File: src/rtl/muldiv_pkg.sv
// Shared op codes and FSM state encoding for the iterative multiply/divide unit.
package muldiv_pkg;

  localparam logic [2:0] OP_MULT  = 3'b000;
  localparam logic [2:0] OP_MULTU = 3'b001;
  localparam logic [2:0] OP_DIV   = 3'b010;
  localparam logic [2:0] OP_DIVU  = 3'b011;
  localparam logic [2:0] OP_MTHI  = 3'b100;
  localparam logic [2:0] OP_MTLO  = 3'b101;

  typedef enum logic [1:0] {
    ST_IDLE = 2'd0,
    ST_RUN  = 2'd1,
    ST_FIX  = 2'd2
  } state_t;

  function automatic logic is_muldiv(input logic [2:0] op);
    return (op[2] == 1'b0);
  endfunction

endpackage

File: src/rtl/muldiv_unit_cond_negate.sv
// Conditional two's-complement negation: y = neg ? -x : x.
module cond_negate #(
  parameter int WIDTH = 32
) (
  input  logic [WIDTH-1:0] x,
  input  logic             neg,
  output logic [WIDTH-1:0] y
);

  assign y = neg ? (~x + WIDTH'(1)) : x;

endmodule

File: src/rtl/muldiv_unit.sv
// Iterative radix-2 multiply/divide unit with HI/LO registers and start/busy/done handshake.
module muldiv_unit
  import muldiv_pkg::*;
#(
  parameter int WIDTH = 32
) (
  input  logic             clk,
  input  logic             reset,
  input  logic             start,
  input  logic [2:0]       op,
  input  logic [WIDTH-1:0] a,
  input  logic [WIDTH-1:0] b,
  input  logic             cancel,
  output logic             busy,
  output logic             done,
  output logic [WIDTH-1:0] hi,
  output logic [WIDTH-1:0] lo
);

  localparam int CNT_W = $clog2(WIDTH);
  localparam logic [CNT_W-1:0] CNT_LAST = CNT_W'(WIDTH - 1);

  state_t               state, state_n;
  logic [CNT_W-1:0]     cnt;
  logic [2*WIDTH-1:0]   acc;
  logic [WIDTH-1:0]     opnd;
  logic                 is_div;
  logic                 neg_res;
  logic                 neg_rem;
  logic                 div0;

  logic                 op_signed;
  logic                 accept;
  logic [WIDTH-1:0]     a_mag, b_mag;
  logic [WIDTH:0]       mul_sum;
  logic [2*WIDTH-1:0]   mul_next;
  logic [WIDTH:0]       rem_sh;
  logic                 rem_ge;
  logic [WIDTH-1:0]     rem_sub;
  logic [2*WIDTH-1:0]   div_next;
  logic [2*WIDTH-1:0]   prod_fix;
  logic [WIDTH-1:0]     quo_fix, rem_fix;

  // Divide by zero leaves an all-ones quotient regardless of operand signs.
  function automatic logic [WIDTH-1:0] quot_sat(input logic zero_div,
                                               input logic [WIDTH-1:0] q);
    return zero_div ? '1 : q;
  endfunction

  assign op_signed = (op == OP_MULT) || (op == OP_DIV);
  assign accept    = (state == ST_IDLE) && start && !cancel;

  cond_negate #(.WIDTH(WIDTH)) u_mag_a (
    .x(a), .neg(op_signed & a[WIDTH-1]), .y(a_mag));
  cond_negate #(.WIDTH(WIDTH)) u_mag_b (
    .x(b), .neg(op_signed & b[WIDTH-1]), .y(b_mag));

  // Shift-add: add multiplicand into the upper half when the current LSB is set.
  assign mul_sum  = {1'b0, acc[2*WIDTH-1:WIDTH]} + {1'b0, (acc[0] ? opnd : '0)};
  assign mul_next = {mul_sum, acc[WIDTH-1:1]};

  // Restoring divide: shift partial remainder left, subtract divisor if it fits.
  assign rem_sh   = acc[2*WIDTH-1:WIDTH-1];
  assign rem_ge   = (rem_sh >= {1'b0, opnd});
  assign rem_sub  = WIDTH'(rem_sh - {1'b0, opnd});
  assign div_next = rem_ge ? {rem_sub, acc[WIDTH-2:0], 1'b1}
                           : {acc[2*WIDTH-2:0], 1'b0};

  cond_negate #(.WIDTH(2*WIDTH)) u_fix_prod (
    .x(acc), .neg(neg_res), .y(prod_fix));
  cond_negate #(.WIDTH(WIDTH)) u_fix_quo (
    .x(acc[WIDTH-1:0]), .neg(neg_res), .y(quo_fix));
  cond_negate #(.WIDTH(WIDTH)) u_fix_rem (
    .x(acc[2*WIDTH-1:WIDTH]), .neg(neg_rem), .y(rem_fix));

  always_comb begin
    state_n = state;
    case (state)
      ST_IDLE: if (accept && is_muldiv(op)) state_n = ST_RUN;
      ST_RUN:  if (cancel) state_n = ST_IDLE;
               else if (cnt == CNT_LAST) state_n = ST_FIX;
      ST_FIX:  state_n = ST_IDLE;
      default: state_n = ST_IDLE;
    endcase
  end

  always_ff @(posedge clk) begin
    if (!reset) begin
      state   <= ST_IDLE;
      busy    <= 1'b0;
      done    <= 1'b0;
      hi      <= '0;
      lo      <= '0;
      cnt     <= '0;
      acc     <= '0;
      opnd    <= '0;
      is_div  <= 1'b0;
      neg_res <= 1'b0;
      neg_rem <= 1'b0;
      div0    <= 1'b0;
    end else begin
      state <= state_n;
      busy  <= (state_n != ST_IDLE);
      done  <= 1'b0;
      case (state)
        ST_IDLE: begin
          if (accept) begin
            if (is_muldiv(op)) begin
              acc     <= {{WIDTH{1'b0}}, a_mag};
              opnd    <= b_mag;
              cnt     <= '0;
              is_div  <= op[1];
              neg_res <= op_signed & (a[WIDTH-1] ^ b[WIDTH-1]);
              neg_rem <= op_signed & a[WIDTH-1];
              div0    <= (b == '0);
            end else if (op == OP_MTHI) begin
              hi <= a;
            end else if (op == OP_MTLO) begin
              lo <= a;
            end
          end
        end
        // RUN: one radix-2 step per edge
        ST_RUN: begin
          if (!cancel) begin
            acc <= is_div ? div_next : mul_next;
            cnt <= cnt + CNT_W'(1);
          end
        end
        // FIX: sign correction and architectural writeback
        ST_FIX: begin
          if (!cancel) begin
            if (is_div) begin
              hi <= rem_fix;
              lo <= quot_sat(div0, quo_fix);
            end else begin
              {hi, lo} <= prod_fix;
            end
            done <= 1'b1;
          end
        end
        default: ;
      endcase
    end
  end

endmodule
File: config.mk
export PLATFORM = asap7
export DESIGN_NAME = muldiv_unit
export DESIGN_NICKNAME = d
export VERILOG_FILES = /design/src/rtl/muldiv_pkg.sv /design/src/rtl/muldiv_unit_cond_negate.sv /design/src/rtl/muldiv_unit.sv
export SDC_FILE = /design/constraint.sdc
export NUM_CORES = 1
export LEC_CHECK = 0
export ABC_CLOCK_PERIOD_IN_PS = 788
export BUFFER_PORTS_ARGS = -buffer_cell BUFx2_ASAP7_75t_R
export CAP_MARGIN = 25
export CORE_MARGIN = 3
export CORE_UTILIZATION = 50
export CORNER = BC
export DETAILED_ROUTE_END_ITERATION = 16
export PLACE_DENSITY = 0.7
export SLEW_MARGIN = 25
export SYNTH_ARGS = -nofsm -noshare
export SYNTH_HDL_FRONTEND = slang
export SYNTH_SLANG_ARGS = --single-unit
File: constraint.sdc
# times in ps, capacitances in fF
create_clock -name clk -period 788 [get_ports clk]
set_clock_uncertainty 20 [all_clocks]
set_input_delay 78.8 -clock clk [delete_from_list [all_inputs] [get_ports clk]]
set_output_delay 78.8 -clock clk [all_outputs]
set_load 3 [all_outputs]
==> flow_summary.ini, run 1 <==
[flow_run]
cap_viol_max_count = 0

[die]
initial_core_util_pct = 50.8
io_pins = 137
die-area_um2 = 841
die_h_um = 29.0
coreArea_um2 = 521
die_w_um = 29.0
rows = 84

[finish]
area_growth_pct = 4.05
final_cell_mix = 224 x AO21x1, 216 x OA21x2, 175 x INVx1, 172 x XNOR2x2, 171 x DFFHQNx1
layout-drive-gt1-share_pct = 46.3
nFillCells = 2737
num-nets-final = 2342
final_common_cell = AO21x1
stdcell_count = 2449
n_antenna_cell = 0

[clocking]
cts_htree_levels = 4
cts_tree = built
clockBufferDepth = 2
cts_root_buffer = BUFx8
ctsHoldBuffers = 0
clk_latency_ps = 71
clkTransAtPathRegs_ps = 13
cts_setup_buffers = 0
cts-buffers-inserted = 17
cts_sinks = 173
cts_resized = 0

[placement]
dp_cells = 2418
place.gp.congestion = 0.635
portBuffers = 136
hpwlAfterDp_mm = 5.89

[grt]
top_usage_layer = M2
grt_max_degree = 93
grt_pass1_vias = 18700
grt_util_all_layers_pct = 10.7
grtUsagem2_pct = 25.4
overflow = 0
m4_usage_pct = 4.25
grtUsagem3_pct = 20.1
grt_pass1_wl_mm = 11.2

[detailed_routing]
vias_per_cell = 9.13
drt_iter0_markers = 681
drc_errors = 0
wl_m3_mm = 3.49
wire_per_inst_um = 3.20
antenna_left = 0
drt-total-wl_mm = 7.84
num_vias = 22400
drt-m2-wl_mm = 2.87
drt-pass1-iter-count = 4
wl_m4_mm = 1.24

[hold_path]
hp-start = b[29]
hp-class = in2reg

[logic_synthesis]
synth_cell_types = 43
synth-seq-cells = 173
yosysSeqAreaShare_pct = 19.1
syn_nets = 2369
postSynthCellCount = 2296
synth_async_sr_flop_share_pct = 0
syn_area_um2 = 265
yosysWarnings = 1
synth_flop_cell = DFFHQNx1
avgSynthCellArea_um2 = 0.115

[sta]
hold_violations = 0
rsz0062_at_grt = no
drv_slew = 0
period_needed_ps = 463
worst_slew_pin_slew_ps = 256
tns_ps = 0
slew_headroom_pct = 20.0
setup_violations = 0
post-route-period-util_pct = 58.8
timing.fmax_mhz = 2160

[critical_path]
critPathRequiredTime_ps = 818
r2r-end = acc[55]
end_kind = flop
cp.arrival_ps = 493
critPathLaunch = acc[0]
timing.rr.start = acc[0]
reg2reg_slack_ps = 325
rr_worst_depth = 13
endpoint = acc[55]
crit_fanout = 56
start_kind = flop
critPathKind = reg2reg

[power_and_ir_drop]
ir_drop_mv = 1.74
leakagePower_uw = 0.213
power-per-cell-area_nw_per_um2 = 4050

[status]
status = finished, final reports clean
[flip-flops by register name, indices dropped and copies added (netlist names)]
register / flops
lo: 32
neg_res: 1
is_div: 1
busy: 1
hi: 32
cnt: 5
done: 1
opnd: 32
state: 2
div0: 1
acc: 64
neg_rem: 1
[worst min-delay path by stage]
stage,to,slack (ps),cells after the start
floorplan,cnt[3],24,2
global placement,cnt[3],24,2
detailed placement,cnt[3],25,2
CTS,done,17,3
global route,div0,15,3
finish,div0,17,3
[critical path: stages (launching register included)]
cell and delay [ps]:
DFFHQNx2 76, BUFx3 58, OR3x1 45, FAx1 26, INVx1 16, OA21x2 21
OR3x1 26, OA211x2 33, OAI21x1 15, AO31x2 23, AO21x1 16, XOR2x2 24
OA211x2 18, AO32x1 19
[kinds of logic after synthesis]
| family | synth area share [%] |
|---|---|
| and+or+nand+nor | 24.3 |
| xor gates and xnor gates | 14.9 |
| buffers and inverters | 8.17 |
| adders and majority gates | 1.49 |
| DFF | 19.1 |
| AOI/OAI and AO/OA | 32.1 |
[area by class of cell]
cell class,count,area [µm²],share of cell area (%)
multi-input combinational,1756,193,69.9
timing repair buffer,145,11.2,4.06
inverter,176,7.71,2.80
sequential,173,50.5,18.3
clock buffer,23,7.12,2.58
tap,168,4.90,1.78
clock inverter,8,1.40,0.508
[cells in the mapped netlist, types with 3 or more instances]
library cell | instances | area [µm²]
DFFHQNx1 | 173 | 50.4
AND3x1 | 97 | 8.49
AO31x2 | 10 | 2.33
NAND3x1 | 4 | 0.642
AOI21x1 | 20 | 2.33
AO22x1 | 13 | 1.71
OAI22x1 | 13 | 1.90
OA21x2 | 216 | 22.0
XOR2x2 | 73 | 11.7
AND2x2 | 160 | 14.0
BUFx2 | 191 | 13.9
OR4x2 | 3 | 0.350
OR5x1 | 9 | 1.05
AO221x1 | 38 | 5.54
AND4x1 | 52 | 5.31
MAJx2 | 27 | 3.54
OA211x2 | 139 | 16.2
NAND2x1 | 140 | 12.2
AOI211x1 | 3 | 0.525
OR3x4 | 5 | 0.656
NOR2x1 | 64 | 5.60
OR4x1 | 12 | 1.22
AO211x2 | 4 | 0.933
AO32x1 | 47 | 5.48
AO21x1 | 224 | 19.6
XNOR2x2 | 172 | 27.6
OAI21x1 | 34 | 3.97
AND5x1 | 16 | 1.87
OA22x2 | 7 | 1.02
INVx1 | 176 | 7.70
OR2x2 | 51 | 4.46
OR3x1 | 87 | 7.61
[through the flow]
stage / hold slack [ps] / power [µW] / instance area [µm²] / setup WS [ps] / util (%)
after floorplan: 23.6 / 631 / 265 / 327 / -
after global placement: 24.3 / 676 / 266 / 327 / 51.1
after detailed placement: 25.3 / 678 / 267 / 326 / 51.3
after CTS: 16.9 / 1110 / 275 / 328 / 52.9
after global routing: 14.6 / 1140 / 275 / 314 / 52.9
final: 16.6 / 1110 / 275 / 325 / 52.9
[layer usage]
metal / vias up / part of all wire (%)
M7: - / 0.10
M6: 6 / 0.051
M4: 157 / 16
M3: 1984 / 44
M2: 12200 / 37
M1: 8054 / -
M5: 6 / 2.9
[report_power, final]
| part | switching [µW] | leakage (µW) | internal, µW | total (µW) |
|---|---|---|---|---|
| logic | 145 | 0.176 | 158 | 303 |
| registers | 22.8 | 0.0285 | 347 | 370 |
| clock network | 169 | 0.00802 | 273 | 442 |
No activity file was read; power rests on OpenSTA's default activity.
==> run 2, diff against run 1 <==
--- a/config.mk
+++ b/config.mk
@@ -5,7 +5,8 @@
 export SDC_FILE = /design/constraint.sdc
 export NUM_CORES = 1
 export LEC_CHECK = 0
-export ABC_CLOCK_PERIOD_IN_PS = 788
+export ABC_AREA = 1
+export ABC_CLOCK_PERIOD_IN_PS = 480
 export BUFFER_PORTS_ARGS = -buffer_cell BUFx2_ASAP7_75t_R
 export CAP_MARGIN = 25
 export CORE_MARGIN = 3
==> constraint.sdc (replaced) <==
# times in ps, capacitances in fF
create_clock -name clk -period 480 [get_ports clk]
set_clock_uncertainty 20 [all_clocks]
set_input_delay 48 -clock clk [delete_from_list [all_inputs] [get_ports clk]]
set_output_delay 48 -clock clk [all_outputs]
set_load 3 [all_outputs]
==> flow_summary.ini, run 2 <==
[finish]
nFillCells = 3138
final_common_cell = INVx1
n_antenna_cell = 0
largest_reg_flops = 64
top_register = acc
layout-drive-gt1-share_pct = 27.1
area_growth_pct = 6.53
final_area_um2 = 318
final_cell_mix = 380 x INVx1, 320 x NAND2x1, 297 x AO21x1, 282 x NOR2x1, 269 x AOI21x1
num-nets-final = 2986

[detailed_routing]
num_vias = 25000
drt-pass1-iter-count = 4
drt-total-wl_mm = 8.77
antenna_left = 0
drc_errors = 0
drt_iter0_markers = 497
wire_per_inst_um = 2.83
vias_per_cell = 8.07

[logic_synthesis]
synth_cell_types = 43
yosysSeqAreaShare_pct = 16.9
yosysMostFrequentCell = INVx1
yosys-top-cells-area = DFFHQNx1 17%, AOI21x1 11%, NAND2x1 9.4%, AO21x1 8.7%, OAI21x1 8.6%
yosysWarnings = 1
synth_async_sr_flop_share_pct = 0
syn_area_um2 = 299
yosysTopAreaCell = DFFHQNx1
synth_flop_cell = DFFHQNx1
synth-seq-cells = 173
postSynthCellCount = 2798
synth_common_cells = 383 x INVx1, 320 x NAND2x1, 297 x AO21x1
avgSynthCellArea_um2 = 0.107
syn_nets = 2871
synth_top_area_share_pct = 16.9

[die]
die_h_um = 30.4
coreArea_um2 = 587
io_pins = 137
die-area_um2 = 926
die_w_um = 30.4
initial_core_util_pct = 50.9
rows = 89

[sta]
hold-worst-slack_ps = 4.38
worst_slew_pin_slew_ps = 224
tns_ps = 0
timing.fmax_mhz = 2530
rsz0062_at_grt = no
drv_slew = 0
setup_ws_ps = 84.5
slew_headroom_pct = 29.9
hold_violations = 0
post-route-period-util_pct = 82.4
period_needed_ps = 396
setup_violations = 0

[grt]
grt_max_degree = 86
grt_pass1_wl_mm = 13.0
overflow = 0
grt_util_all_layers_pct = 11.1
grt_pass1_vias = 22400

[clocking]
clk_latency_ps = 66
cts_root_buffer = BUFx8
cts-buffers-inserted = 17
clkTransAtPathRegs_ps = 11
cts_tree = built
cts_htree_levels = 4
cts_sinks = 173
cts_setup_buffers = 0
clockBufferDepth = 2

[critical_path]
start_kind = flop
critPathRequiredTime_ps = 511
crit_fanout = 29
end_kind = flop
cp.arrival_ps = 427
critPathKind = reg2reg

[placement]
portBuffers = 136
dpl-instance-area_um2 = 304
pre_cts_slack_ps = 101
hpwlAfterDp_mm = 7.05
place.gp.congestion = 0.708

[power_and_ir_drop]
leakagePower_uw = 0.223
ir_drop_mv = 3.36
power.total_uw = 1830
power-per-cell-area_nw_per_um2 = 5740

[flow_run]
cap_viol_max_count = 0

[status]
status = finished, final reports clean

[hold_path]
hp-class = in2reg
run 2: cell types whose count changed after synthesis, moves of 130 or more:
cell,previous run,this run
OAI21x1,34,219
OA211x2,139,9
NOR2x1,64,284
XNOR2x2,172,31
AOI21x1,20,269
NAND2x1,140,320
INVx1,176,383
run 2: kinds of logic after synthesis:
logic type | share of synthesized area (%)
AOI/OAI and AO/OA | 37.0
xor gates and xnor gates | 7.15
adders and majority gates | 0.356
buffers and inverters | 10.4
DFF | 16.9
and+or+nand+nor | 28.2
run 2: metal layers:
layer | global-route usage, % | up-vias | wire (µm)
M5 | 2.62 | 14 | 280
M3 | 23.0 | 1807 | 4280
M7 | 0.0599 | - | 5
M6 | 0.0262 | 4 | 8
M1 | - | 9381 | -
M4 | 3.66 | 181 | 1130
M2 | 24.3 | 13600 | 3060
run 2: worst paths after layout:
path,start,end,slack (ps),depth (start not counted)
max reg2reg,acc[34],acc[55],84,14
max,acc[34],acc[55],84,14
min,b[29],opnd[29],4,5
min reg2reg,cnt[1],cnt[1],20,1
run 2: through the flow:
step	utilization, %	cells
floorplan	-	2798
global placement	51.8	2993
detailed placement	51.8	2993
CTS	54.2	3102
global route	54.2	3103
finish	54.2	3103
run 2: cell type report:
type                            instances  area (µm²)  share of cell area, %
Multi-Input combinational cell       2074         217                   68.3
Clock buffer                           24        6.91                   2.17
Inverter                              404        18.1                   5.70
Tap cell                              178        5.19                   1.63
Timing Repair Buffer                  243        18.8                   5.90
Clock inverter                          7        1.37                  0.431
Sequential cell                       173        50.5                   15.9
run 2: report_power, final:
group	leakage [µW]	switching (µW)	internal (µW)
clock	0.00751	264	424
sequential	0.0285	31.6	570
combinational	0.187	319	217
run 2: what timing repair did:
action	in CTS	in global routing
endpoints found under the hold margin	79	0
hold buffers	78	0
resized for setup	0	0
run 2: critical path: stages, from the launching register on:
cell and delay [ps]:
DFFHQNx1 79, NOR2x1 27, INVx1 20, OAI21x1 11
INVx1 11, OAI21x1 15, NAND2x1 17, AOI21x1 12
OAI21x1 16, NAND2x2 25, BUFx3 39, OA21x2 33
OAI21x1 7, NAND2x1 9, AOI21x1 9
==> run 3, diff against run 2 <==
--- a/config.mk
+++ b/config.mk
@@ -6,14 +6,14 @@
 export NUM_CORES = 1
 export LEC_CHECK = 0
 export ABC_AREA = 1
-export ABC_CLOCK_PERIOD_IN_PS = 480
+export ABC_CLOCK_PERIOD_IN_PS = 334
 export BUFFER_PORTS_ARGS = -buffer_cell BUFx2_ASAP7_75t_R
 export CAP_MARGIN = 25
 export CORE_MARGIN = 3
 export CORE_UTILIZATION = 50
 export CORNER = BC
 export DETAILED_ROUTE_END_ITERATION = 16
-export PLACE_DENSITY = 0.7
+export PLACE_DENSITY = 0.72
 export SLEW_MARGIN = 25
 export SYNTH_ARGS = -nofsm -noshare
 export SYNTH_HDL_FRONTEND = slang
==> constraint.sdc (replaced) <==
# times in ps, capacitances in fF
create_clock -name clk -period 334 [get_ports clk]
set_clock_uncertainty 20 [all_clocks]
set_input_delay 33.4 -clock clk [delete_from_list [all_inputs] [get_ports clk]]
set_output_delay 33.4 -clock clk [all_outputs]
set_load 3 [all_outputs]
==> flow_summary.ini, run 3 (synthesis gave the netlist of run 2 again) <==
[status]
status = finished, final reports clean

[clocking]
cts-buffers-inserted = 17
clk_latency_ps = 69
cts_root_buffer = BUFx8
cts_sinks = 173
cts_htree_levels = 4
clockBufferDepth = 2
clkTransAtPathRegs_ps = 12
cts_tree = built

[power_and_ir_drop]
switchingPower_uw = 922
leakagePower_uw = 0.240
p_sw_share_pct = 35.6
power.total_uw = 2590
p_comb_share_pct = 31.7
power_frac_clock_pct = 35.2
seqPwrFrac_pct = 33.1
ir_drop_mv = 5.12
internal_power_uw = 1660
power-per-cell-area_nw_per_um2 = 7740

[sta]
slew_headroom_pct = 58.1
setup_ws_ps = 5.25
drv_slew = 0
rsz0062_at_grt = yes
tns_ps = 0
hold_violations = 0
timing.fmax_mhz = 3040
setup_violations = 0
period_needed_ps = 329
worst_slew_pin_slew_ps = 134
post-route-period-util_pct = 98.4

[detailed_routing]
drt-total-wl_mm = 8.84
drt_iter0_markers = 478
antenna_left = 0
drc_errors = 0
wire_per_inst_um = 2.68
vias_per_cell = 7.79
num_vias = 25700
drt-pass1-iter-count = 4

[die]
die_h_um = 30.4
die-area_um2 = 926
coreArea_um2 = 587
initial_core_util_pct = 50.9
rows = 89
io_pins = 137
die_w_um = 30.4

[finish]
final_common_cell = INVx1
num-nets-final = 3187
final_util_pct = 57.0
area_growth_pct = 12.0
n_antenna_cell = 0
largest_reg_flops = 64
final_cell_mix = 380 x INVx1, 319 x NAND2x1, 311 x BUFx2, 297 x AO21x1, 282 x NOR2x1
top_register = acc
layout-drive-gt1-share_pct = 31.9
final_area_um2 = 334

[critical_path]
critPathKind = reg2reg
crit_chain = BUFx6f, BUFx6f, NOR2x1, AND2x2, NOR2x1, NAND2x1, NOR2x1, NAND2x1, NOR2x1, NAND2x1, NAND2x1, AND2x2, NOR2x1, OAI21x1, AOI21x1
cp.buffers_inverters = 2
max_stage_delay_ps = 53
cpMostUsedCell = NOR2x1
end_kind = flop
timing.rr.start = acc[0]
start_kind = flop
critPathSlowestCell = DFFHQNx2
cp.arrival_ps = 359
critPathRequiredTime_ps = 364
crit_fanout = 13
critPathLaunch = acc[0]
crit_family = simple AND/OR/NAND/NOR gates

[placement]
place.gp.congestion = 0.680
pre_cts_slack_ps = -1.24
hpwlAfterDp_mm = 7.10
portBuffers = 136
dpl-instance-area_um2 = 313

[hold_path]
hp-start = a[23]
hp-class = in2reg

[grt]
grt_max_degree = 67
overflow = 0
grt_pass1_vias = 23300
grt_pass1_wl_mm = 13.1
grt_util_all_layers_pct = 11.2

[flow_run]
cap_viol_max_count = 0
run 3: final timing paths:
kind,end,slack [ps],cells after the start
max reg2reg,acc[56],5,15
min,acc[23],2,5
max,acc[56],5,15
min reg2reg,cnt[1],20,1
run 3: tightest hold or removal path, delay by kind of cell:
| family | cells | cell delay [ps] |
|---|---|---|
| compound gates | 2 | 24 |
| buf+inv | 3 | 42 |
run 3: layout make-up:
cell class,instances,area [µm²]
Clock inverter,14,2.55
Clock buffer,18,5.38
Tap cell,178,5.19
Timing Repair Buffer,444,35.3
Fill cell,3124,252
Inverter,404,18.1
Multi-Input combinational cell,2074,217
Sequential cell,173,50.5
run 3: timing repair:
| item | 4_1_cts | 5_1_grt |
|---|---|---|
| setup buffers | 0 | 11 |
| gates resized for setup | 1 | 2 |
| hold endpoints to repair | 138 | 3 |
| pin swaps | 0 | 4 |
| setup endpoints to repair | 1 | 13 |
| hold buffers | 172 | 2 |
run 3: layer usage:
layer,global-route usage [%],vias to the layer above,wire length (µm),share of wire (%)
M1,-,9784,-,-
M2,24.5,13900,2990,34
M3,23.4,1818,4350,49
M4,3.29,186,1200,14
M5,2.84,5,296,3.3
M6,0,2,3,0.034
M7,0,-,1,0.011
run 3: power groups by stage:
| stage | registers, µW | clock network [µW] | logic (µW) |
|---|---|---|---|
| after CTS | 856 | 914 | 808 |
| final | 856 | 910 | 820 |
| after global placement | 879 | 0 | 755 |
| after floorplan | 869 | 0 | 658 |
| after detailed placement | 879 | 0 | 761 |
| after global routing | 857 | 941 | 847 |
run 3: through the flow:
step / hold WS (ps) / cells
global route: 0.413 / 3305
floorplan: 17.4 / 2798
CTS: 0.584 / 3292
detailed placement: 19.8 / 3088
finish: 2.29 / 3305
global placement: 18.7 / 3088
